## config.mk

```make
export PLATFORM = asap7
export DESIGN_NAME = fdivcnt
export DESIGN_NICKNAME = d
export VERILOG_FILES = /design/src/rtl/fdivcnt_pkg.sv /design/src/rtl/fdivcnt_cp_edge.sv /design/src/rtl/fdivcnt.sv
export SDC_FILE = /design/constraint.sdc
export NUM_CORES = 1
export LEC_CHECK = 0
export BUFFER_PORTS_ARGS = -buffer_cell BUFx2_ASAP7_75t_R
export CAP_MARGIN = 15
export CORE_MARGIN = 1
export CORE_UTILIZATION = 46
export CORNER = WC
export CTS_BUF_LIST = BUFx16f_ASAP7_75t_R
export CTS_CLUSTER_SIZE = 14
export DETAILED_ROUTE_END_ITERATION = 10
export PLACE_DENSITY = 0.69
export SLEW_MARGIN = 20
export SYNTH_ARGS = -nofsm -noshare
export SYNTH_HDL_FRONTEND = slang
export SYNTH_SLANG_ARGS = --single-unit
```

## constraint.sdc

```tcl
# times in ps, capacitances in fF
create_clock -name sys_clk -period 435 [get_ports sys_clk]
set_input_delay 21.75 -clock sys_clk [delete_from_list [all_inputs] [get_ports sys_clk]]
set_output_delay 21.75 -clock sys_clk [all_outputs]
set_load 1 [all_outputs]
```

## src/rtl/fdivcnt_pkg.sv

```systemverilog
// Shared definitions for the fdivcnt programmable divider slice.
//   DEFAULT_WIDTH : default width of the count/reload registers.
package fdivcnt_pkg;

  localparam int unsigned DEFAULT_WIDTH = 8;

endpackage : fdivcnt_pkg

```

## src/rtl/fdivcnt_cp_edge.sv

```systemverilog
// cp_edge: rising-edge detector for an emulated clock sampled in the
// sys_clk domain. Reusable by every emulated-clock cell.
// Ports:
//   sys_clk : system oversampling clock (rising edge)
//   cd      : asynchronous active-low clear
//   cp      : emulated clock level, sampled on sys_clk
//   evt     : high for the sys_clk cycle in which cp is first seen high
module cp_edge (
  input  logic sys_clk,
  input  logic cd,
  input  logic cp,
  output logic evt
);

  logic r_cp_prev;

  // Clearing to 1 means a cp already high at reset release is not an edge;
  // cp must be seen low first.
  always_ff @(posedge sys_clk or negedge cd) begin
    if (!cd) begin
      r_cp_prev <= 1'b1;
    end else begin
      r_cp_prev <= cp;
    end
  end

  assign evt = ~r_cp_prev & cp;

endmodule : cp_edge

```

## src/rtl/fdivcnt.sv

```systemverilog
// fdivcnt: programmable divide-by-(reload+1) stage clocked by rising edges
// of an emulated clock cp, with all state held in the sys_clk domain.
// Ports:
//   sys_clk : system oversampling clock (rising edge)
//   cd      : asynchronous active-low clear
//   cp      : emulated clock; only its rising edges are events
//   ld      : load strobe (q and reload <= d), qualified by a cp edge
//   en      : count enable, qualified by a cp edge
//   d       : reload value
//   q       : current count
//   co      : divided clock, toggles on each terminal reload
//   tc      : terminal-count strobe, one sys_clk cycle wide
module fdivcnt
  import fdivcnt_pkg::*;
#(
  parameter int unsigned WIDTH = DEFAULT_WIDTH
) (
  input  logic             sys_clk,
  input  logic             cd,
  input  logic             cp,
  input  logic             ld,
  input  logic             en,
  input  logic [WIDTH-1:0] d,
  output logic [WIDTH-1:0] q,
  output logic             co,
  output logic             tc
);

  logic             w_evt;
  logic [WIDTH-1:0] r_q;
  logic [WIDTH-1:0] r_rld;
  logic             r_co;
  logic             r_tc;

  cp_edge u_cp_edge (
    .sys_clk (sys_clk),
    .cd      (cd),
    .cp      (cp),
    .evt     (w_evt)
  );

  // tc defaults low every cycle so it can only ever be a single-cycle pulse.
  // Load outranks the terminal reload: no co toggle and no tc on a load.
  always_ff @(posedge sys_clk or negedge cd) begin
    if (!cd) begin
      r_q   <= '0;
      r_rld <= '0;
      r_co  <= 1'b0;
      r_tc  <= 1'b0;
    end else begin
      r_tc <= 1'b0;
      if (w_evt) begin
        if (ld) begin
          r_q   <= d;
          r_rld <= d;
        end else if (en) begin
          if (r_q == '0) begin
            r_q  <= r_rld;
            r_co <= ~r_co;
            r_tc <= 1'b1;
          end else begin
            r_q <= r_q - WIDTH'(1);
          end
        end
      end
    end
  end

  assign q  = r_q;
  assign co = r_co;
  assign tc = r_tc;

endmodule : fdivcnt

```

==> results.txt, run 1 <==
1st-pass router iterations = 2
Synth area leaders = DFFASRHQNx1 (46%), AND3x1 (4.5%), INVx1 (4.5%)
Die Area = 61.4 um^2
launch point of the worst reg-to-reg path = q[1]
Antenna Nets Post-Route = 0
syn_area_per_cell = 0.144 um^2
routability-driven placement congestion ratio = 0.480
count of distinct cell types in the synthesized netlist = 27
initial standard-cell utilization of the core = 0.478
fin crit share = 0.844
Placed Area = 18.6 um^2
Hold Path Origin = d[7]
largest family of logic cells by synthesized area = compound AO/OA/AOI/OAI gates
multi-input logic area = 6.98 um^2
portion of the post-synthesis area used by sequential elements = 0.460
clock sink count = 19
count of synthesis-stage warnings from yosys = 1
global-route wire length before repair = 495 um
count of buffer and inverter cells on the critical path = 0
flop and latch count out of synthesis = 19
leading post-synthesis cells by instance count = DFFASRHQNx1 (19), INVx1 (16), AND3x1 (8)
endpoints failing setup = 0
Routed wire per std cell = 1.56 um
critical path, cell by cell = AND4x2 -> XNOR2x2 -> OA21x2 -> AOI211x1
CTS tree = built
fraction of synthesized cell area in xor and xnor cells = 0.0419
Detailed Place HPWL = 217 um
critical path class = flop to flop
post-DR vias/cell = 5.96
worst setup margin = 67.7 ps
register cell area after layout = 7.20 um^2
post-synthesis compound-gate area fraction = 0.203
pwr dens = 6870 nW/um^2
FMAX = 2720 MHz
root buffer cell = BUFx16f
Setup Slack @ Placement = 67.9 ps
placeable core region = 32.8 um^2
WL M3 = 151 um
M2 Routed Length = 105 um
kind of end point of the critical path = flop
post-synthesis share of cell area spent on and, or, nand and nor gates = 0.201
Setup TNS = 0 ps
overall routed net length = 298 um
setup repair after global routing missed its margin = no
capturing point of the worst reg2reg path = q[4]
gr ovfl total = 0
core utilization of the finished layout = 0.603
data required time at the worst endpoint = 451 ps
number of cell instances on the worst register-to-register path = 4
clock slew seen by the registers of the worst setup and hold paths = 14 ps
transition time at the pin with the least slew margin = 135 ps
Die Y-Extent = 7.83 um
Post-Syn Instances = 109
TritonCTS buffer count = 3
endpoints failing hold = 0
Tot GR Track Use = 0.0658
number of top-level design ports = 23
number of max-slew violations in the final report = 0
reg2reg setup slack = 68 ps
post-synthesis cell type with the largest combined area = DFFASRHQNx1
maximum number of pins on one net before global-route repair = 20
post-CTS setup repair buffer count = 0
CTS HTree Levels = 1
Post-synth top flop = DFFASRHQNx1
max_slew headroom = 0.579
fraction of layout instances using a drive strength above 1 = 0.342
antenna cells = 0
overall via count from detail_route = 1138
final non-filler cell area = 19.8 um^2
sort of element at the start of the critical path = flop
CP delay by family, top = flip-flops
post-layout min period = 367 ps
Routed M4 length = 28 um
FFs w/ async S/R, synth = 1.00
arrival time at the worst endpoint = 383 ps
worst supply voltage drop on vdd = 4.53 mV
critical path peak fanout = 12
maximum cell stage delay along the critical path = 109 ps
drt drc = 0
class of the worst hold path = primary input to flop
Std-Cell Rows = 21
Die Span X = 7.83 um
Slowest-stage cell, CP = DFFASRHQNx1
library cell with the highest instance count after synthesis = DFFASRHQNx1
number of filler cells placed in the layout = 189
final layout net count = 163
post-synthesis adder-cell area fraction = 0
top cell type's share of synthesized area = 0.460
Worst Hold Slack = 7.86 ps
reported leakage power = 0.183 uW
Port Buf Inserts = 22
buffers from clock root to sink, at most = 2
endpoint of the worst hold path = r_rld[7]
Syn-to-layout area delta = 26.3%
largest clock skew in the final design = 2.01 ps
clock latency of the later-clocked register in the worst-skew pair = 50 ps
vias in the first global route = 1116
Synth Cell Area = 15.7 um^2
depth of the worst hold-timing path = 2
number of maximum-capacitance violations = 0
drt initial violations = 53
status = complete, no violations
-- placed cells by master (no fill, tap or decap), types with 3 or more instances in the layout --
cell type    synthesis  routed
BUFx2                2      25
AO32x1               3       3
AO21x1               6       6
OR2x2                4       4
OAI21x1              3       3
DFFASRHQNx1         19      19
NOR2x1               5       5
BUFx16f              0       3
NAND2x1              4       4
AND2x2               4       4
OA211x2              3       3
AND3x1               8       8
AOI21x1              4       4
OR3x1                3       3
TIEHIx1              1      19
OA21x2               5       5
AND4x2               4       4
INVx1               16      17
-- layer usage --
metal  global-route usage  vias up  part of all wire
M7                      0        -                 0
M6                      0        0                 0
M5                 0.0245        0             0.044
M4                 0.0222       15             0.094
M3                  0.132       66              0.51
M2                  0.144      629              0.35
M1                      -      428                 -
-- repair_timing --
item / 4_1_cts / 5_1_grt
gates resized for setup: 0 / 0
hold buffers: 2 / 0
hold endpoints to repair: 19 / 0
-- final cells by class --
| cell class | count | area share |
|---|---|---|
| Sequential cell | 19 | 0.364 |
| Multi-Input combinational cell | 66 | 0.353 |
| Tap cell | 42 | 0.0619 |
| Clock inverter | 1 | 0.00221 |
| Timing Repair Buffer | 25 | 0.0922 |
| Tie cell | 19 | 0.0420 |
| Clock buffer | 3 | 0.0487 |
| Inverter | 16 | 0.0354 |
-- worst max path at each step --
stage                     from  cells after the start    to
after floorplan           q[0]                      5  q[4]
after global placement    q[1]                      4  q[4]
after detailed placement  q[1]                      4  q[4]
after CTS                 q[1]                      4  q[4]
after global routing      q[1]                      4  q[4]
final                     q[1]                      4  q[4]
-- registers in the layout (all words and copies together), names as in the netlist --
register	flops
q	8
r_rld	8
co	1
u_cp_edge.r_cp_prev	1
tc	1
-- cells by family (layout without fill, tap and decap cells) --
logic type / count (synthesis) / after routing
simple gates: 34 / 34
compound gates: 28 / 28
buf+inv: 23 / 45
flops: 19 / 19
xor+xnor: 4 / 4
other cells: 1 / 19
-- metrics by stage --
stage | instances | total power (uW)
final | 191 | 136
after global placement | 185 | 82.4
after floorplan | 127 | 75.8
after detailed placement | 185 | 82.8
after CTS | 191 | 136
after global routing | 191 | 140
-- report_power, final --
part	internal [uW]	switching [uW]	total (uW)
Combinational	17.7	15.1	33.0
Sequential	43.3	6.42	49.7
Clock	37.6	15.6	53.2
Total	98.6	37.1	136
(Power assumes the default switching activity.)
==> run 2, diff against run 1 <==
--- a/config.mk
+++ b/config.mk
@@ -5,6 +5,7 @@
 export SDC_FILE = /design/constraint.sdc
 export NUM_CORES = 1
 export LEC_CHECK = 0
+export ABC_AREA = 1
 export BUFFER_PORTS_ARGS = -buffer_cell BUFx2_ASAP7_75t_R
 export CAP_MARGIN = 15
 export CORE_MARGIN = 1
@@ -13,7 +14,7 @@
 export CTS_BUF_LIST = BUFx16f_ASAP7_75t_R
 export CTS_CLUSTER_SIZE = 14
 export DETAILED_ROUTE_END_ITERATION = 10
-export PLACE_DENSITY = 0.69
+export PLACE_DENSITY = 0.71
 export SLEW_MARGIN = 20
 export SYNTH_ARGS = -nofsm -noshare
 export SYNTH_HDL_FRONTEND = slang
==> constraint.sdc (replaced) <==
# times in ps, capacitances in fF
create_clock -name sys_clk -period 310 [get_ports sys_clk]
set_input_delay 15.5 -clock sys_clk [delete_from_list [all_inputs] [get_ports sys_clk]]
set_output_delay 15.5 -clock sys_clk [all_outputs]
set_load 1 [all_outputs]
==> run 2 against run 1 <==
Against the previous run: the flow now finishes with violations (negative setup slack); worst hold slack worse by 4.0 ps; clock power up 41%; count of clock-buffer cells in the layout did not move; area after synthesis grew 18%; critical path type unchanged; critical endpoint unchanged.
==> results.txt, run 2 <==
library cell with the highest instance count after synthesis = NAND2x1
clock latency of the later-clocked register in the worst-skew pair = 50 ps (about the same)
Port Buf Inserts = 22 (unchanged)
portion of the post-synthesis area used by sequential elements = 0.390 (-0.0701)
placeable core region = 38.9 um^2 (+19%)
count of buffer and inverter cells on the critical path = 1 (+1)
post-synthesis adder-cell area fraction = 0 (unchanged)
CP Launch Point = q[4]
endpoints failing setup = 15 (+15)
FFs w/ async S/R, synth = 1.00 (unchanged)
Routed wire per std cell = 1.42 um (-9.0%)
sort of element at the start of the critical path = flop
most frequent cells in the layout = BUFx2 (45), INVx1 (20), DFFASRHQNx1 (19), TIEHIx1 (19), NAND2x1 (17)
Synth Cell Area = 18.5 um^2 (+18%)
capturing point of the worst reg2reg path = q[4]
data required time at the worst endpoint = 328 ps (-123 ps)
clock sink count = 19 (unchanged)
overall routed net length = 372 um (+25%)
post-DR vias/cell = 5.52 (-7.3%)
Syn-to-layout area delta = 44.1%
number of top-level design ports = 23 (unchanged)
Placed Area = 23.5 um^2 (+26%)
1st-pass router iterations = 2 (unchanged)
TritonCTS buffer count = 3 (unchanged)
initial standard-cell utilization of the core = 0.475 (-0.00308)
worst supply voltage drop on vdd = 4.84 mV (+7.0%)
overall via count from detail_route = 1447 (+27%)
Most Frequent Cell on Critical Path = NOR2x1
antenna cells = 0 (unchanged)
fin crit share = 1.10 (+0.251)
Die Y-Extent = 8.34 um (+6.4%)
Post-Syn Instances = 140 (+28%)
critical path class = flop to flop
violated checks = negative setup slack
buffers from clock root to sink, at most = 2 (unchanged)
root buffer cell = BUFx16f
most common cell after layout, fill and taps aside = BUFx2
Tot GR Track Use = 0.0679 (+0.00208)
post-synthesis share of cell area spent on and, or, nand and nor gates = 0.283 (+0.0814)
setup repair after global routing missed its margin = yes
clock slew seen by the registers of the worst setup and hold paths = 15 ps (about the same)
Slowest-stage cell, CP = DFFASRHQNx1
max_slew headroom = 0.574 (-0.00524)
fraction of layout instances using a drive strength above 1 = 0.486 (+0.144)
number of max-slew violations in the final report = 0 (unchanged)
kind of end point of the critical path = flop
final non-filler cell area = 26.6 um^2 (+35%)
Std-Cell Rows = 23 (+9.5%)
post-synthesis compound-gate area fraction = 0.195 (-0.00803)
Hold Path Origin = d[7]
count of synthesis-stage warnings from yosys = 1 (unchanged)
FMAX = 2940 MHz (+8.1%)
top cell type's share of synthesized area = 0.390 (-0.0701)
worst setup margin = -29.7 ps (-97.4 ps)
routability-driven placement congestion ratio = 0.467 (-2.8%)
number of filler cells placed in the layout = 188 (-0.53%)
Setup Slack @ Placement = -26.0 ps (-93.9 ps)
Antenna Nets Post-Route = 0 (unchanged)
drt initial violations = 5 (-91%)
post-layout min period = 340 ps (-27.6 ps)
drt drc = 0 (unchanged)
gr ovfl total = 0 (unchanged)
reg2reg setup slack = -30 ps (-97 ps)
vias in the first global route = 1378 (+23%)
Die Area = 69.5 um^2 (+13%)
Detailed Place HPWL = 260 um (+20%)
syn_area_per_cell = 0.132 um^2 (-8.2%)
post-synthesis cell type with the largest combined area = DFFASRHQNx1
largest family of logic cells by synthesized area = simple AND/OR/NAND/NOR gates
depth of the worst hold-timing path = 2 (unchanged)
final layout net count = 230 (+41%)
Synth area leaders = DFFASRHQNx1 (39%), NAND2x1 (11%), OAI21x1 (8.8%)
fraction of synthesized cell area in xor and xnor cells = 0.0434 (+0.00151)
M2 Routed Length = 133 um (+27%)
arrival time at the worst endpoint = 358 ps (-25 ps)
Routed M4 length = 31 um (+11%)
count of distinct cell types in the synthesized netlist = 24 (-11%)
maximum cell stage delay along the critical path = 94 ps (-15 ps)
core utilization of the finished layout = 0.684 (+0.0809)
leading post-synthesis cells by instance count = NAND2x1 (24), INVx1 (20), DFFASRHQNx1 (19)
critical path, cell by cell = NAND2x1 -> NOR2x1 -> NAND3x2 -> INVx2 -> NOR2x1 -> NOR2x1 -> OAI21x1
Post-synth top flop = DFFASRHQNx1
pwr dens = 9150 nW/um^2 (+33%)
multi-input logic area = 10.3 um^2 (+47%)
Die Span X = 8.34 um (+6.4%)
transition time at the pin with the least slew margin = 136 ps (+1.68 ps)
endpoint of the worst hold path = r_rld[7]
class of the worst hold path = primary input to flop
flop and latch count out of synthesis = 19 (unchanged)
WL M3 = 194 um (+28%)
status = finished, violations left
launch point of the worst reg-to-reg path = q[4]
maximum number of pins on one net before global-route repair = 20 (unchanged)
CTS HTree Levels = 1 (unchanged)
global-route wire length before repair = 594 um (+20%)
Setup TNS = -226 ps (-226 ps)
CTS tree = built
largest clock skew in the final design = 1.93 ps (-0.0812 ps)
CP delay by family, top = simple AND/OR/NAND/NOR gates
number of maximum-capacitance violations = 0 (unchanged)
number of cell instances on the worst register-to-register path = 7 (+3)
register cell area after layout = 7.20 um^2 (unchanged)
endpoints failing hold = 0 (unchanged)
reported leakage power = 0.284 uW (+55%)
critical path peak fanout = 8 (-4)
==> run 2: changes by cell type in the layout (fill, tap and decap cells not counted), moves of 4 or more <==
cell,delta
NAND2x1,+13
NAND2x2,+8
BUFx6f,+5
BUFx3,+9
OAI21x1,+11
BUFx2,+20
OA21x2,+4
AND3x1,-8
AND4x2,-4
==> run 2: worst register-to-register path, stage delays in order (launching register included) <==
cell	delay [ps]
DFFASRHQNx1	94
NAND2x1	35
NOR2x1	37
NAND3x2	56
INVx2	25
NOR2x1	22
NOR2x1	21
OAI21x1	19
==> run 2: logic make-up (layout without fill, tap and decap cells) <==
kind of cell | Yosys count | count (layout)
buf+inv | 28 | 86
simple gates | 53 | 53
other cells | 1 | 19
xor+xnor | 5 | 5
compound gates | 34 | 34
flops | 19 | 19
==> run 2: how the worst max path moves through the flow <==
stage / to / slack, ps / cells after the start
4_1_cts: co / -26 / 5
5_1_grt: q[5] / -39 / 6
2_1_floorplan: q[5] / -46 / 6
3_5_place_dp: co / -26 / 5
6_report: q[4] / -30 / 7
3_3_place_gp: co / -24 / 5
==> run 2: area by class of cell <==
class                      instances  area share
inverter                          23      0.0433
clock buffer                       3      0.0361
timing repair buffer              59       0.180
sequential                        19       0.271
clock inverter                     1     0.00164
tie                               19      0.0312
tap                               46      0.0504
multi-input combinational         92       0.387
==> run 2: metal layers <==
| layer | part of all wire | global-route usage |
|---|---|---|
| M2 | 0.36 | 0.140 |
| M3 | 0.52 | 0.149 |
| M4 | 0.083 | 0.0181 |
| M5 | 0.032 | 0.0216 |
| M6 | 0 | 0 |
| M7 | 0 | 0 |
==> run 2: stage by stage <==
stage	std cells	total power, uW	hold slack [ps]
after floorplan	158	132	-27.3
final	262	244	3.85
after global routing	262	251	4.06
after global placement	242	153	27.0
after detailed placement	242	154	27.9
after CTS	255	235	3.87
==> run 2: where the power goes <==
part | internal, uW | switching [uW]
Clock | 52.8 | 22.2
Sequential | 60.6 | 8.61
Combinational | 52.4 | 46.7
Total | 166 | 77.5
==> run 2: timing repair <==
item                                    4_1_cts  5_1_grt
endpoints found under the setup margin       15       18
pin swaps                                     5        5
endpoints found under the hold margin        19        0
cloned                                        0        1
hold buffers                                  3        0
setup buffers                                 6        6
gates resized for setup                       4       17
